**src/rtl/ffjk_bank_sequencer.sv**
```systemverilog
// Command sequencer driving per-bit J/K vectors into a bank of JK flip-flops,
// tracking a shadow of the bank value. Define FFJK_SEQ_CHECK_EN to add the iQ/shadow check and oErr.
//
// state    | meaning
// ---------|-------------------------------------------------------------
// ST_IDLE  | ready for a command, J=K=0 so the bank holds
// ST_DRIVE | J/K pattern applied each cycle until the step counter expires
// ST_DONE  | one-cycle completion pulse, J=K=0
module ffjk_bank_sequencer #(
    parameter int WIDTH = 4,
    parameter int CNT_W = 8
) (
    input  logic             iClk,
    input  logic             iRst_n,
    input  logic             iCmdValid,
    output logic             oCmdReady,
    input  logic [2:0]       iCmd,
    input  logic [WIDTH-1:0] iData,
    input  logic [CNT_W-1:0] iSteps,
    output logic [WIDTH-1:0] oJ,
    output logic [WIDTH-1:0] oK,
    input  logic [WIDTH-1:0] iQ,
    output logic [WIDTH-1:0] oShadow,
    output logic             oBusy,
`ifdef FFJK_SEQ_CHECK_EN
    output logic             oDone,
    output logic             oErr
`else
    output logic             oDone
`endif
);

    typedef enum logic [1:0] {
        ST_IDLE  = 2'd0,
        ST_DRIVE = 2'd1,
        ST_DONE  = 2'd2
    } state_t;

    localparam logic [2:0] OP_CLEAR  = 3'd1;
    localparam logic [2:0] OP_SET    = 3'd2;
    localparam logic [2:0] OP_TOGGLE = 3'd3;
    localparam logic [2:0] OP_LOAD   = 3'd4;
    localparam logic [2:0] OP_CNT_UP = 3'd5;
    localparam logic [2:0] OP_CNT_DN = 3'd6;

    state_t           r_state, w_state_nxt;
    logic [2:0]       r_op, w_op_nxt;
    logic [WIDTH-1:0] r_data, w_data_nxt;
    logic [CNT_W-1:0] r_cnt, w_cnt_nxt;
    logic [WIDTH-1:0] r_shadow, w_shadow_nxt, w_shadow_upd;
    logic [WIDTH-1:0] r_j, r_k, w_j_nxt, w_k_nxt;
    logic [CNT_W-1:0] w_steps;

    // Returns {J, K}; shadow is the value the bank holds when the pattern is sampled.
    function automatic logic [2*WIDTH-1:0] f_pattern(
        input logic [2:0]       op,
        input logic [WIDTH-1:0] data,
        input logic [WIDTH-1:0] shadow
    );
        logic [WIDTH-1:0] j;
        logic [WIDTH-1:0] k;
        logic             carry;
        j     = '0;
        k     = '0;
        carry = 1'b1;
        case (op)
            OP_CLEAR:  k = '1;
            OP_SET:    j = '1;
            OP_TOGGLE: begin
                j = '1;
                k = '1;
            end
            OP_LOAD: begin
                j = data;
                k = ~data;
            end
            OP_CNT_UP, OP_CNT_DN: begin
                for (int i = 0; i < WIDTH; i++) begin
                    j[i]  = carry;
                    k[i]  = carry;
                    carry = carry & ((op == OP_CNT_UP) ? shadow[i] : ~shadow[i]);
                end
            end
            default: ;
        endcase
        return {j, k};
    endfunction

    assign w_shadow_upd = (r_j & ~r_shadow) | (~r_k & r_shadow);
    assign w_steps      = ((iCmd == OP_CNT_UP) || (iCmd == OP_CNT_DN)) ? iSteps : CNT_W'(1);

    always_comb begin
        w_state_nxt  = r_state;
        w_op_nxt     = r_op;
        w_data_nxt   = r_data;
        w_cnt_nxt    = r_cnt;
        w_shadow_nxt = r_shadow;
        w_j_nxt      = '0;
        w_k_nxt      = '0;
        case (r_state)
            ST_IDLE: begin
                if (iCmdValid) begin
                    w_op_nxt   = iCmd;
                    w_data_nxt = iData;
                    w_cnt_nxt  = w_steps;
                    if (w_steps == '0) begin
                        w_state_nxt = ST_DONE;
                    end else begin
                        w_state_nxt        = ST_DRIVE;
                        {w_j_nxt, w_k_nxt} = f_pattern(iCmd, iData, r_shadow);
                    end
                end
            end
            ST_DRIVE: begin
                w_shadow_nxt = w_shadow_upd;
                w_cnt_nxt    = r_cnt - CNT_W'(1);
                if (r_cnt == CNT_W'(1)) begin
                    w_state_nxt = ST_DONE;
                end else begin
                    {w_j_nxt, w_k_nxt} = f_pattern(r_op, r_data, w_shadow_upd);
                end
            end
            ST_DONE: w_state_nxt = ST_IDLE;
            default: w_state_nxt = ST_IDLE;
        endcase
    end

    always_ff @(posedge iClk or negedge iRst_n) begin
        if (!iRst_n) begin
            r_state  <= ST_IDLE;
            r_op     <= '0;
            r_data   <= '0;
            r_cnt    <= '0;
            r_shadow <= '0;
            r_j      <= '0;
            r_k      <= '0;
        end else begin
            r_state  <= w_state_nxt;
            r_op     <= w_op_nxt;
            r_data   <= w_data_nxt;
            r_cnt    <= w_cnt_nxt;
            r_shadow <= w_shadow_nxt;
            r_j      <= w_j_nxt;
            r_k      <= w_k_nxt;
        end
    end

    assign oCmdReady = (r_state == ST_IDLE);
    assign oBusy     = (r_state != ST_IDLE);
    assign oDone     = (r_state == ST_DONE);
    assign oJ        = r_j;
    assign oK        = r_k;
    assign oShadow   = r_shadow;

`ifdef FFJK_SEQ_CHECK_EN
    logic r_err;

    // The last bank update landed at the edge entering DONE, so iQ is settled here.
    always_ff @(posedge iClk or negedge iRst_n) begin
        if (!iRst_n) begin
            r_err <= 1'b0;
        end else if ((r_state == ST_DONE) && (iQ != r_shadow)) begin
            r_err <= 1'b1;
        end
    end

    assign oErr = r_err;
`else
    logic w_unused_q;
    assign w_unused_q = ^iQ;
`endif

endmodule
```
**config.mk**
```make
export PLATFORM = asap7
export DESIGN_NAME = ffjk_bank_sequencer
export DESIGN_NICKNAME = d
export VERILOG_FILES = /design/src/rtl/ffjk_bank_sequencer.sv
export SDC_FILE = /design/constraint.sdc
export NUM_CORES = 1
export LEC_CHECK = 0
export ABC_AREA = 1
export ABC_CLOCK_PERIOD_IN_PS = 210
export BUFFER_PORTS_ARGS = -buffer_cell BUFx2_ASAP7_75t_R
export CORE_MARGIN = 1
export CORE_UTILIZATION = 36
export CORNER = BC
export DETAILED_ROUTE_END_ITERATION = 10
export MAX_ROUTING_LAYER = M5
export SLEW_MARGIN = 20
export SYNTH_ARGS = -nofsm -noshare
export SYNTH_HDL_FRONTEND = slang
export SYNTH_SLANG_ARGS = --single-unit
```
**constraint.sdc**
```tcl
# times in ps, capacitances in fF
create_clock -name iClk -period 210 [get_ports iClk]
set_clock_uncertainty 10 [all_clocks]
set_input_delay 42 -clock iClk [delete_from_list [all_inputs] [get_ports iClk]]
set_output_delay 42 -clock iClk [all_outputs]
set_load 0.5 [all_outputs]
```
==> metrics.md, run 1 <==
| Metric | Value |
|---|---|
| Worst Setup Start Kind | `flop` |
| Vias per std cell | `~6` |
| Reg-to-Reg Start | `r_state[1]` |
| GRT Overall Usage | `0.07773` |
| # hold bufs at CTS | `0` |
| First DRT Iteration DRCs | `45` |
| Setup slack after layout | `17.00 ps` |
| Nets | `between 300 and 400` |
| WS Path Type | `reg2out` |
| Vias post-DR | `between 2,000 and 2,500` |
| Maximum vdd drop | `2.369 mV` |
| Worst reg2reg path depth | `6` |
| Clk slew on worst S/H paths | `21 ps` |
| Final Hold Viols | `0` |
| Top-Level Pins | `37` |
| Htree depth | `2` |
| Cells after DPL | `371` |
| Max Fclk | `just over 5000 MHz` |
| R2r endpoint | `oJ[3]` |
| Slew margin rel. | `0.6890` |
| Initial Util | `0.3712` |
| Input/output buffers | `32` |
| Synth Warn # | `1` |
| Worst path required time | `roughly 160 ps` |
| # resized after CTS | `0` |
| GR Overflow Total | `0` |
| Setup TNS | `0 ps` |
| Global-route wire length before repair | `~950 µm` |
| Pre-CTS WS | `between 10 and 15 ps` |
| Multi-input logic area | `roughly 17 µm²` |
| Total clock sinks | `29` |
| Max-cap viol count | `0` |
| Root Driver | `BUFx2` |
| Syn Area/Cell | `0.1258 µm²` |
| Mapped cell area | `~30 µm²` |
| P&R area growth vs syn | `21.88%` |
| Unrepaired setup endpoints after global routing | `false` |
| Fillers | `470` |
| Worst path slowest cell | `DFFASRHQNx1` |
| Largest net degree at the start of global routing | `30` |
| WL final | `561 µm` |
| Die Y | `about 11 µm` |
| Row cnt | `33` |
| Worst EP arrival | `around 140 ps` |
| Actual slew at the worst max-slew pin | `about 100 ps` |
| Max stage delay on crit path | `~60 ps` |
| Fin cells | `between 300 and 400` |
| DP HPWL | `~470 µm` |
| Share of the yosys chip area belonging to registers | `0.3643` |
| Max Root-Sink Buffers | `2` |
| Count of cell types in the netlist | `27` |
| Cell area power density | `between 8000 and 9000 nW/µm²` |
| TritonCTS clock tree | `done` |
| CP Capture Type | `primary output` |
| Die span in x | `between 10 and 15 µm` |
| GP Congestion | `0.5892` |
| Max-slew violation count | `0` |
| Worst reg2reg setup slack | `about 22 ps` |
| Die Area | `approximately 120 µm²` |
| Ys flop type | `DFFASRHQNx1` |
| Ordered cell list for the critical path | `AND2x2 -> INVx1 -> BUFx2` |
| Yosys reg bits | `29` |
| Hold WC Path Type | `in2async` |
| Asr flop ratio synth | `1.000` |
| DRC | `0` |
| Clk Latency, worst-skew pair | `roughly 36 ps` |
| Final setup vio count | `0` |
| Fraction of layout cells with a size suffix above 1 | `0.2628` |
| Final period util | `0.9190` |
| Seq. cell area | `approximately 11 µm²` |
| Number of setup buffers added after CTS | `0` |
| Final ANT Viol Nets | `0` |
| N_diodes | `0` |
| Vias in the first global route | `~2,000` |
| Area of the core | `around 80 µm²` |
| Crit-path max FO | `5` |
| DR pass1 iterations | `2` |
| Static Leakage | `approximately 22 nW` |
| Final Critical Period | `roughly 190 ps` |
| Mapped Cells | `240` |
| Routed len/inst | `between 1 and 1.5 µm` |
| CTS buffer count | `5` |
| Status | `finished, final reports clean` |
-- metal layers --
metal | wire, µm | track usage | up-vias
M7 | 0 | - | -
M6 | 0 | - | 0
M5 | 22 | 0.01900 | 0
M4 | 30 | 0.01764 | 24
M3 | 255 | 0.1080 | 89
M2 | 253 | 0.1483 | 1221
M1 | - | - | 893
-- state kept, by name, indices dropped and copies added, names as in the netlist --
register	count
r_cnt	8
oJ	4
oK	4
oShadow	4
r_data	4
r_op	3
r_state	2
-- worst max path at each step --
| stage | start | endpoint | slack (ps) | cells past startpoint |
|---|---|---|---|---|
| 6_report | r_state[0] | oBusy | 17 | 3 |
| 4_1_cts | r_state[0] | oBusy | 16 | 3 |
| 3_5_place_dp | iCmd[2] | oK[1] | 14 | 8 |
| 3_3_place_gp | iCmd[2] | oK[1] | 16 | 8 |
| 2_1_floorplan | r_op[2] | oJ[3] | 26 | 7 |
| 5_1_grt | r_state[0] | oBusy | 12 | 3 |
-- where the power goes --
group          switching (mW)  leakage [nW]  internal [mW]
combinational          0.0307          17.8         0.0177
clock                  0.0708         0.413         0.0594
sequential                  0          3.36          0.146
-- cell usage after synthesis (3+ instances only) --
cell type / count / share of area
NOR2x1: 32 / 0.093
OA21x2: 7 / 0.024
OAI22x1: 3 / 0.014
AO21x1: 29 / 0.084
AND2x2: 9 / 0.026
OA211x2: 3 / 0.012
NOR3x1: 3 / 0.016
DFFASRHQNx1: 29 / 0.36
BUFx2: 5 / 0.012
INVx2: 3 / 0.0058
XOR2x2: 4 / 0.021
AOI21x1: 13 / 0.050
OAI21x1: 25 / 0.097
INVx1: 40 / 0.058
AND3x1: 10 / 0.029
NAND2x1: 10 / 0.029
-- kinds of logic after synthesis --
group,count (synthesis),share of synthesized area
AO/OA/AOI/OAI,84,0.3010
XOR/XNOR,6,0.03237
buffers and inverters,50,0.08164
flip-flops,29,0.3643
other,1,0.001449
AND/OR/NAND/NOR,70,0.2193
-- stage by stage --
step                hold WS [ps]  power (mW)  area, µm²    util
finish                     7.511      0.3247      36.79  0.4524
global route               8.890      0.3338      36.79  0.4524
CTS                        8.946      0.3260      36.79  0.4524
detailed placement         34.27      0.1993      36.17  0.4449
global placement           34.74      0.1993      36.17  0.4449
floorplan                  15.10      0.1802      31.41       -
-- final cells by class --
cell class	instances	share of cell area
Multi-Input combinational cell	160	0.4534
Sequential cell	29	0.2989
Timing Repair Buffer	44	0.09195
Inverter	43	0.05232
Tap cell	66	0.05232
Tie cell	29	0.03448
Clock buffer	7	0.01665
-- worst max-delay path: cells and delay by family, from the launching register on --
family                 cells  cell delay (ps)
and+or+nand+nor            1               25
buffers and inverters      2               18
DFF                        1               61
-- cells in the final DEF, fill, tap and decap left out --
cell / instances
OA22x2: 1
TIEHIx1: 29
AO21x1: 29
AND2x2: 9
AND3x1: 10
NAND2x1: 10
NOR3x1: 3
BUFx3: 12
AOI211x1: 2
NAND3x1: 2
XOR2x2: 4
INVx1: 40
AO32x1: 1
OA211x2: 3
OA21x2: 7
NOR2x2: 2
OR4x1: 1
INVx2: 3
AOI21x1: 13
BUFx2: 38
XNOR2x1: 1
DFFASRHQNx1: 29
OAI21x1: 25
NOR2x1: 32
OR2x2: 1
XNOR2x2: 1
BUFx8: 1
OAI22x1: 3
No activity file was read; power rests on OpenSTA's default activity.
==> inputs of run 2 (changes only) <==
Settings changed: REMOVE_ABC_BUFFERS set to 1.
==> run 2 against run 1 <==
  * Routed wire length rose by 3.2%
  * Design area fell by 0.24%
  * Global-route usage rose by 0.16 points
  * First-iteration DRC count rose by 58%
  * Worst hold slack improved by 0.61 ps
  * Via count fell by 3.0%
  * Setup slack got worse by 2.1 ps
  * Non-clock buffer count fell by 1
  * Sequential cell count did not move
==> metrics.md, run 2 (same netlist as run 1, synthesis figures left out) <==
| Metric | Value |
|---|---|
| Status | `finished, final reports clean` |
| Max-slew violation count | `0 (unchanged)` |
| Maximum vdd drop | `1.893 mV (-20%)` |
| Max-cap viol count | `0 (unchanged)` |
| Worst EP arrival | `143 ps (+2 ps)` |
| CP delay by family, top | `flip-flops` |
| Total clock sinks | `29 (unchanged)` |
| P&R area growth vs syn | `21.59%` |
| DRC | `0 (unchanged)` |
| Die Y | `11.16 µm (unchanged)` |
| Crit. Startpoint | `r_state[0]` |
| Number of setup buffers added after CTS | `0 (unchanged)` |
| Max Root-Sink Buffers | `2 (unchanged)` |
| Final Hold Viols | `0 (unchanged)` |
| TritonCTS clock tree | `done` |
| Highest-count cells in the layout ignoring fill and taps | `INVx1, BUFx2, NOR2x1` |
| # hold bufs at CTS | `0 (unchanged)` |
| WL final | `579 µm (+3.2%)` |
| Initial Util | `0.3712 (unchanged)` |
| Actual slew at the worst max-slew pin | `96.41 ps (-3.125 ps)` |
| Busiest grt layer | `M2` |
| Vias in the first global route | `2,090 (+3.6%)` |
| Worst Setup Start Kind | `flop` |
| Clk slew on worst S/H paths | `21 ps (about the same)` |
| Routed len/inst | `1.536 µm (+3.5%)` |
| Area of the core | `81.31 µm² (unchanged)` |
| Most common cell after layout, fill and taps aside | `INVx1` |
| Ordered cell list for the critical path | `AND2x2 -> INVx1 -> BUFx2` |
| Top-Level Pins | `37 (unchanged)` |
| DR pass1 iterations | `3 (+1)` |
| Design area | `36.70 µm² (-0.24%)` |
| Worst path slowest cell | `DFFASRHQNx1` |
| Largest reg by FF count | `r_cnt` |
| WS Path Type | `reg2out` |
| Unrepaired setup endpoints after global routing | `false` |
| Crit-path max FO | `5 (unchanged)` |
| Fraction of layout cells with a size suffix above 1 | `0.2605 (-0.002370)` |
| Die span in x | `11.16 µm (unchanged)` |
| CP bufs+invs | `2 (unchanged)` |
| GR Overflow Total | `0 (unchanged)` |
| First DRT Iteration DRCs | `71 (+58%)` |
| Nets | `333 (-0.30%)` |
| Global-route wire length before repair | `972 µm (+2.7%)` |
| Max Fclk | `5126 MHz (-1.1%)` |
| M2 GRT Util | `0.1525 (+0.004268)` |
| Final Critical Period | `195.1 ps (+2.092 ps)` |
| Max reg flops | `8 (unchanged)` |
| Input/output buffers | `32 (unchanged)` |
| GP Congestion | `0.6078 (+3.2%)` |
| Reg-to-Reg Start | `r_state[0]` |
| CTS buffer count | `5 (unchanged)` |
| Final period util | `0.9290 (+0.009963)` |
| Largest net degree at the start of global routing | `30 (unchanged)` |
| Post-DP Area | `36.09 µm² (-0.24%)` |
| Worst hold slack | `8.119 ps (+0.6075 ps)` |
| GRT Overall Usage | `0.07931 (+0.001584)` |
| Worst path required time | `158 ps (about the same)` |
| M3 usage | `0.1122 (+0.004259)` |
| Row cnt | `33 (unchanged)` |
| Max stage delay on crit path | `61 ps (about the same)` |
| Vias per std cell | `5.732 (-2.7%)` |
| Clk Latency, worst-skew pair | `37 ps (about the same)` |
| DP HPWL | `470.5 µm (+0.90%)` |
| Hold WC Path Type | `in2async` |
| N_diodes | `0 (unchanged)` |
| Final setup vio count | `0 (unchanged)` |
| Static Leakage | `21.34 nW (-0.92%)` |
| Root Driver | `BUFx2` |
| Final core occ | `0.4513 (-0.001076)` |
| Pwr Total | `0.3242 mW (-0.16%)` |
| CP Capture Type | `primary output` |
| Final ANT Viol Nets | `0 (unchanged)` |
| Vias post-DR | `2,161 (-3.0%)` |
| Cell area power density | `8835 nW/µm² (about the same)` |
| Slew margin rel. | `0.6987 (+0.009764)` |
| Die Area | `124.5 µm² (unchanged)` |
| # resized after CTS | `0 (unchanged)` |
| Htree depth | `2 (unchanged)` |
| GR Layer Usage M4 | `0.01502 (-0.002613)` |
[run 2: changes by cell type in the layout (fill, tap and decap cells not counted), sizes merged]
cell,change
BUF,-1
[run 2: path summary, 6_finish.rpt]
path                               to  slack (ps)  cells past startpoint
max in group asynchronous   r_data[0]         161                      1
hold / removal             oShadow[0]           8                      1
min in group iClk            r_cnt[2]           9                      3
setup / recovery                oBusy          15                      3
hold reg to reg              r_cnt[1]          34                      1
setup reg to reg                oJ[3]          19                      5
[run 2: metal layers]
layer / wire length [µm] / vias to the layer above
M7: 0 / -
M6: 0 / 0
M5: 19 / 0
M4: 27 / 19
M3: 267 / 64
M2: 264 / 1188
M1: - / 890
[run 2: power by group]
group	internal (mW)	switching [mW]	total (mW)
combinational	0.0180	0.0309	0.0489
sequential	0.146	0	0.146
clock	0.0593	0.0699	0.129
total	0.223	0.101	0.324
[run 2: area by class of cell]
type / count / area, µm²
sequential: 29 / 10.99
fill: 473 / 44.61
tie: 29 / 1.268
clock buffer: 7 / 0.6124
inverter: 43 / 1.925
tap: 66 / 1.925
timing repair buffer: 43 / 3.295
multi-input combinational: 160 / 16.68
[run 2: metrics by stage]
| stage | setup slack [ps] | TNS [ps] | std cells |
|---|---|---|---|
| 2_1_floorplan | -2.159 | -10.42 | 261 |
| 3_3_place_gp | 9.765 | 0 | 370 |
| 3_5_place_dp | 8.639 | 0 | 370 |
| 4_1_cts | 14.58 | 0 | 377 |
| 5_1_grt | 8.667 | 0 | 377 |
| 6_report | 14.91 | 0 | 377 |
==> inputs of run 3 (changes only) <==
Settings changed: CORE_ASPECT_RATIO set to 2, CORE_MARGIN 1 to unset.
==> run 3 against run 2 <==
  * Routed wire length increased by 7.9%
  * Largest power group is now clock
  * Largest cell class unchanged
  * Sequential share of layout area down 0.83 points
  * Register-to-register slack improved by 5 ps
  * Setup slack got worse by 4.0 ps
  * Highest routed layer unchanged
  * Combinational power hardly changed
  * Count of clock-buffer cells in the layout stayed put
  * Critical endpoint unchanged
  * Via count is 0.88% higher
  * Core utilization is 1.2 points higher
  * Clock power rose by 19%
==> metrics.md, run 3 (same netlist as run 1, synthesis figures left out) <==
| Metric | Value |
|---|---|
| Cells after DPL | `399 (+7.8%)` |
| TritonCTS clock tree | `done` |
| CP Capture Type | `primary output` |
| CP delay by family, top | `flip-flops` |
| Final ANT Viol Nets | `0 (unchanged)` |
| Worst path slowest cell | `DFFASRHQNx1` |
| WS Path Type | `reg2out` |
| # resized after CTS | `0 (unchanged)` |
| Worst hold slack | `5.200 ps (-2.918 ps)` |
| Worst EP arrival | `147 ps (+4 ps)` |
| Nets | `334 (+0.30%)` |
| Max stage delay on crit path | `50 ps (-11 ps)` |
| Die span in x | `8.474 µm (-24%)` |
| DP HPWL | `518.2 µm (+10%)` |
| Max-cap viol count | `0 (unchanged)` |
| Critical Path Stages | `4 (+1)` |
| Max-slew violation count | `0 (unchanged)` |
| Largest reg by FF count | `r_cnt` |
| Static Leakage | `21.65 nW (+1.4%)` |
| Input/output buffers | `32 (unchanged)` |
| Number of setup buffers added after CTS | `0 (unchanged)` |
| Clk Latency, worst-skew pair | `40 ps (+4 ps)` |
| Max Fclk | `5023 MHz (-2.0%)` |
| Reg-to-Reg Start | `r_state[1]` |
| GR Overflow Total | `0 (unchanged)` |
| Cell area power density | `9288 nW/µm² (+5.1%)` |
| CP bufs+invs | `3 (+1)` |
| Clk slew on worst S/H paths | `14 ps (-6 ps)` |
| CTS buffer count | `5 (unchanged)` |
| Area of the core | `81.55 µm² (+0.29%)` |
| Status | `finished, final reports clean` |
| # hold bufs at CTS | `0 (unchanged)` |
| Actual slew at the worst max-slew pin | `99.91 ps (+3.503 ps)` |
| Pre-CTS WS | `14.14 ps (+5.504 ps)` |
| Slew margin rel. | `0.6878 (-0.01095)` |
| Max reg flops | `8 (unchanged)` |
| Final Hold Viols | `0 (unchanged)` |
| Vias post-DR | `2,180 (+0.88%)` |
| Maximum vdd drop | `2.797 mV (+48%)` |
| DR pass1 iterations | `2 (-1)` |
| Global-route wire length before repair | `1.036 mm (+6.6%)` |
| Most common cell after layout, fill and taps aside | `INVx1` |
| GP Congestion | `0.5611 (-7.7%)` |
| Max Root-Sink Buffers | `2 (unchanged)` |
| GRT Overall Usage | `0.08849 (+0.009174)` |
| Multi-input logic area | `16.68 µm² (unchanged)` |
| Vias in the first global route | `2,218 (+6.1%)` |
| Worst reg2reg path depth | `6 (+1)` |
| Fillers | `480 (+1.5%)` |
| Design area | `37.75 µm² (+2.9%)` |
| Top-Level Pins | `37 (unchanged)` |
| Root Driver | `BUFx4` |
| Routed len/inst | `1.539 µm (+0.23%)` |
| Die Y | `14.95 µm (+34%)` |
| Ordered cell list for the critical path | `BUFx3 -> AND2x2 -> INVx1 -> BUFx2` |
| Vias per std cell | `5.369 (-6.3%)` |
| Initial Util | `0.3701 (-0.001061)` |
| Fin cells | `406 (+7.7%)` |
| Setup slack after layout | `10.92 ps (-3.986 ps)` |
| Fraction of layout cells with a size suffix above 1 | `0.2628 (+0.002370)` |
| Total clock sinks | `29 (unchanged)` |
| Htree depth | `2 (unchanged)` |
| Die Area | `126.7 µm² (+1.8%)` |
| Crit. Startpoint | `r_state[0]` |
| Worst reg2reg setup slack | `24 ps (+5 ps)` |
| Final setup vio count | `0 (unchanged)` |
| Largest net degree at the start of global routing | `30 (unchanged)` |
| DRC | `0 (unchanged)` |
| Worst path required time | `158 ps (about the same)` |
| WL final | `625 µm (+7.9%)` |
| Worst Setup Start Kind | `flop` |
| First DRT Iteration DRCs | `38 (-46%)` |
| CP Capture Point | `oBusy` |
| Unrepaired setup endpoints after global routing | `false` |
| Row cnt | `47 (+42%)` |
| Highest-count cells in the layout ignoring fill and taps | `INVx1, BUFx2, NOR2x1` |
| R2r endpoint | `oJ[3]` |
| Final Critical Period | `199.1 ps (+3.986 ps)` |
| Crit-path max FO | `4 (-1)` |
| Seq. cell area | `10.99 µm² (unchanged)` |
| Final period util | `0.9480 (+0.01898)` |
| N_diodes | `0 (unchanged)` |
| P&R area growth vs syn | `25.07%` |
| Hold WC Path Type | `in2async` |
| Post-DP Area | `36.99 µm² (+2.5%)` |
[run 3: where the power goes]
group | switching [mW] | total, mW | internal (mW)
clock network | 0.0702 | 0.154 | 0.0842
registers | 0 | 0.147 | 0.147
logic | 0.0314 | 0.0492 | 0.0178
total | 0.102 | 0.351 | 0.249
[run 3: through the flow]
stage	TNS (ps)	power, mW	util
floorplan	-10.42	0.1802	-
global placement	0	0.1999	0.4536
detailed placement	0	0.2001	0.4536
CTS	0	0.3555	0.4629
global route	0	0.3645	0.4629
finish	0	0.3506	0.4629
[run 3: worst min path at each step]
stage,start,slack [ps],end
after CTS,iData[0],5,r_data[0]
after global placement,r_cnt[1],34,r_cnt[1]
final,iRst_n,5,oJ[2]
after detailed placement,r_cnt[1],34,r_cnt[1]
after floorplan,iRst_n,15,oJ[0]
after global routing,iData[1],5,r_data[1]
[run 3: area by class of cell]
cell class | instances | area share
tie cells | 29 | 0.03360
flip-flops and latches | 29 | 0.2912
repair buffers | 44 | 0.08961
clock buffers | 7 | 0.02008
well taps | 94 | 0.07261
multi-input cells | 160 | 0.4419
inverters | 43 | 0.05098
[run 3: worst register-to-register path, stage by stage, from the launching register on]
cell,delay [ps]
DFFASRHQNx1,43
INVx1,12
NOR2x2,22
OAI21x1,29
NOR2x1,30
OAI21x1,15
NAND2x1,11
[run 3: routing by layer]
layer / vias to the layer above / GRT usage / wire (µm)
M1: 893 / - / -
M6: 0 / - / 0
M5: 0 / 0.03129 / 32
M3: 68 / 0.1636 / 376
M7: - / - / 0
M4: 23 / 0.01666 / 32
M2: 1196 / 0.1119 / 184
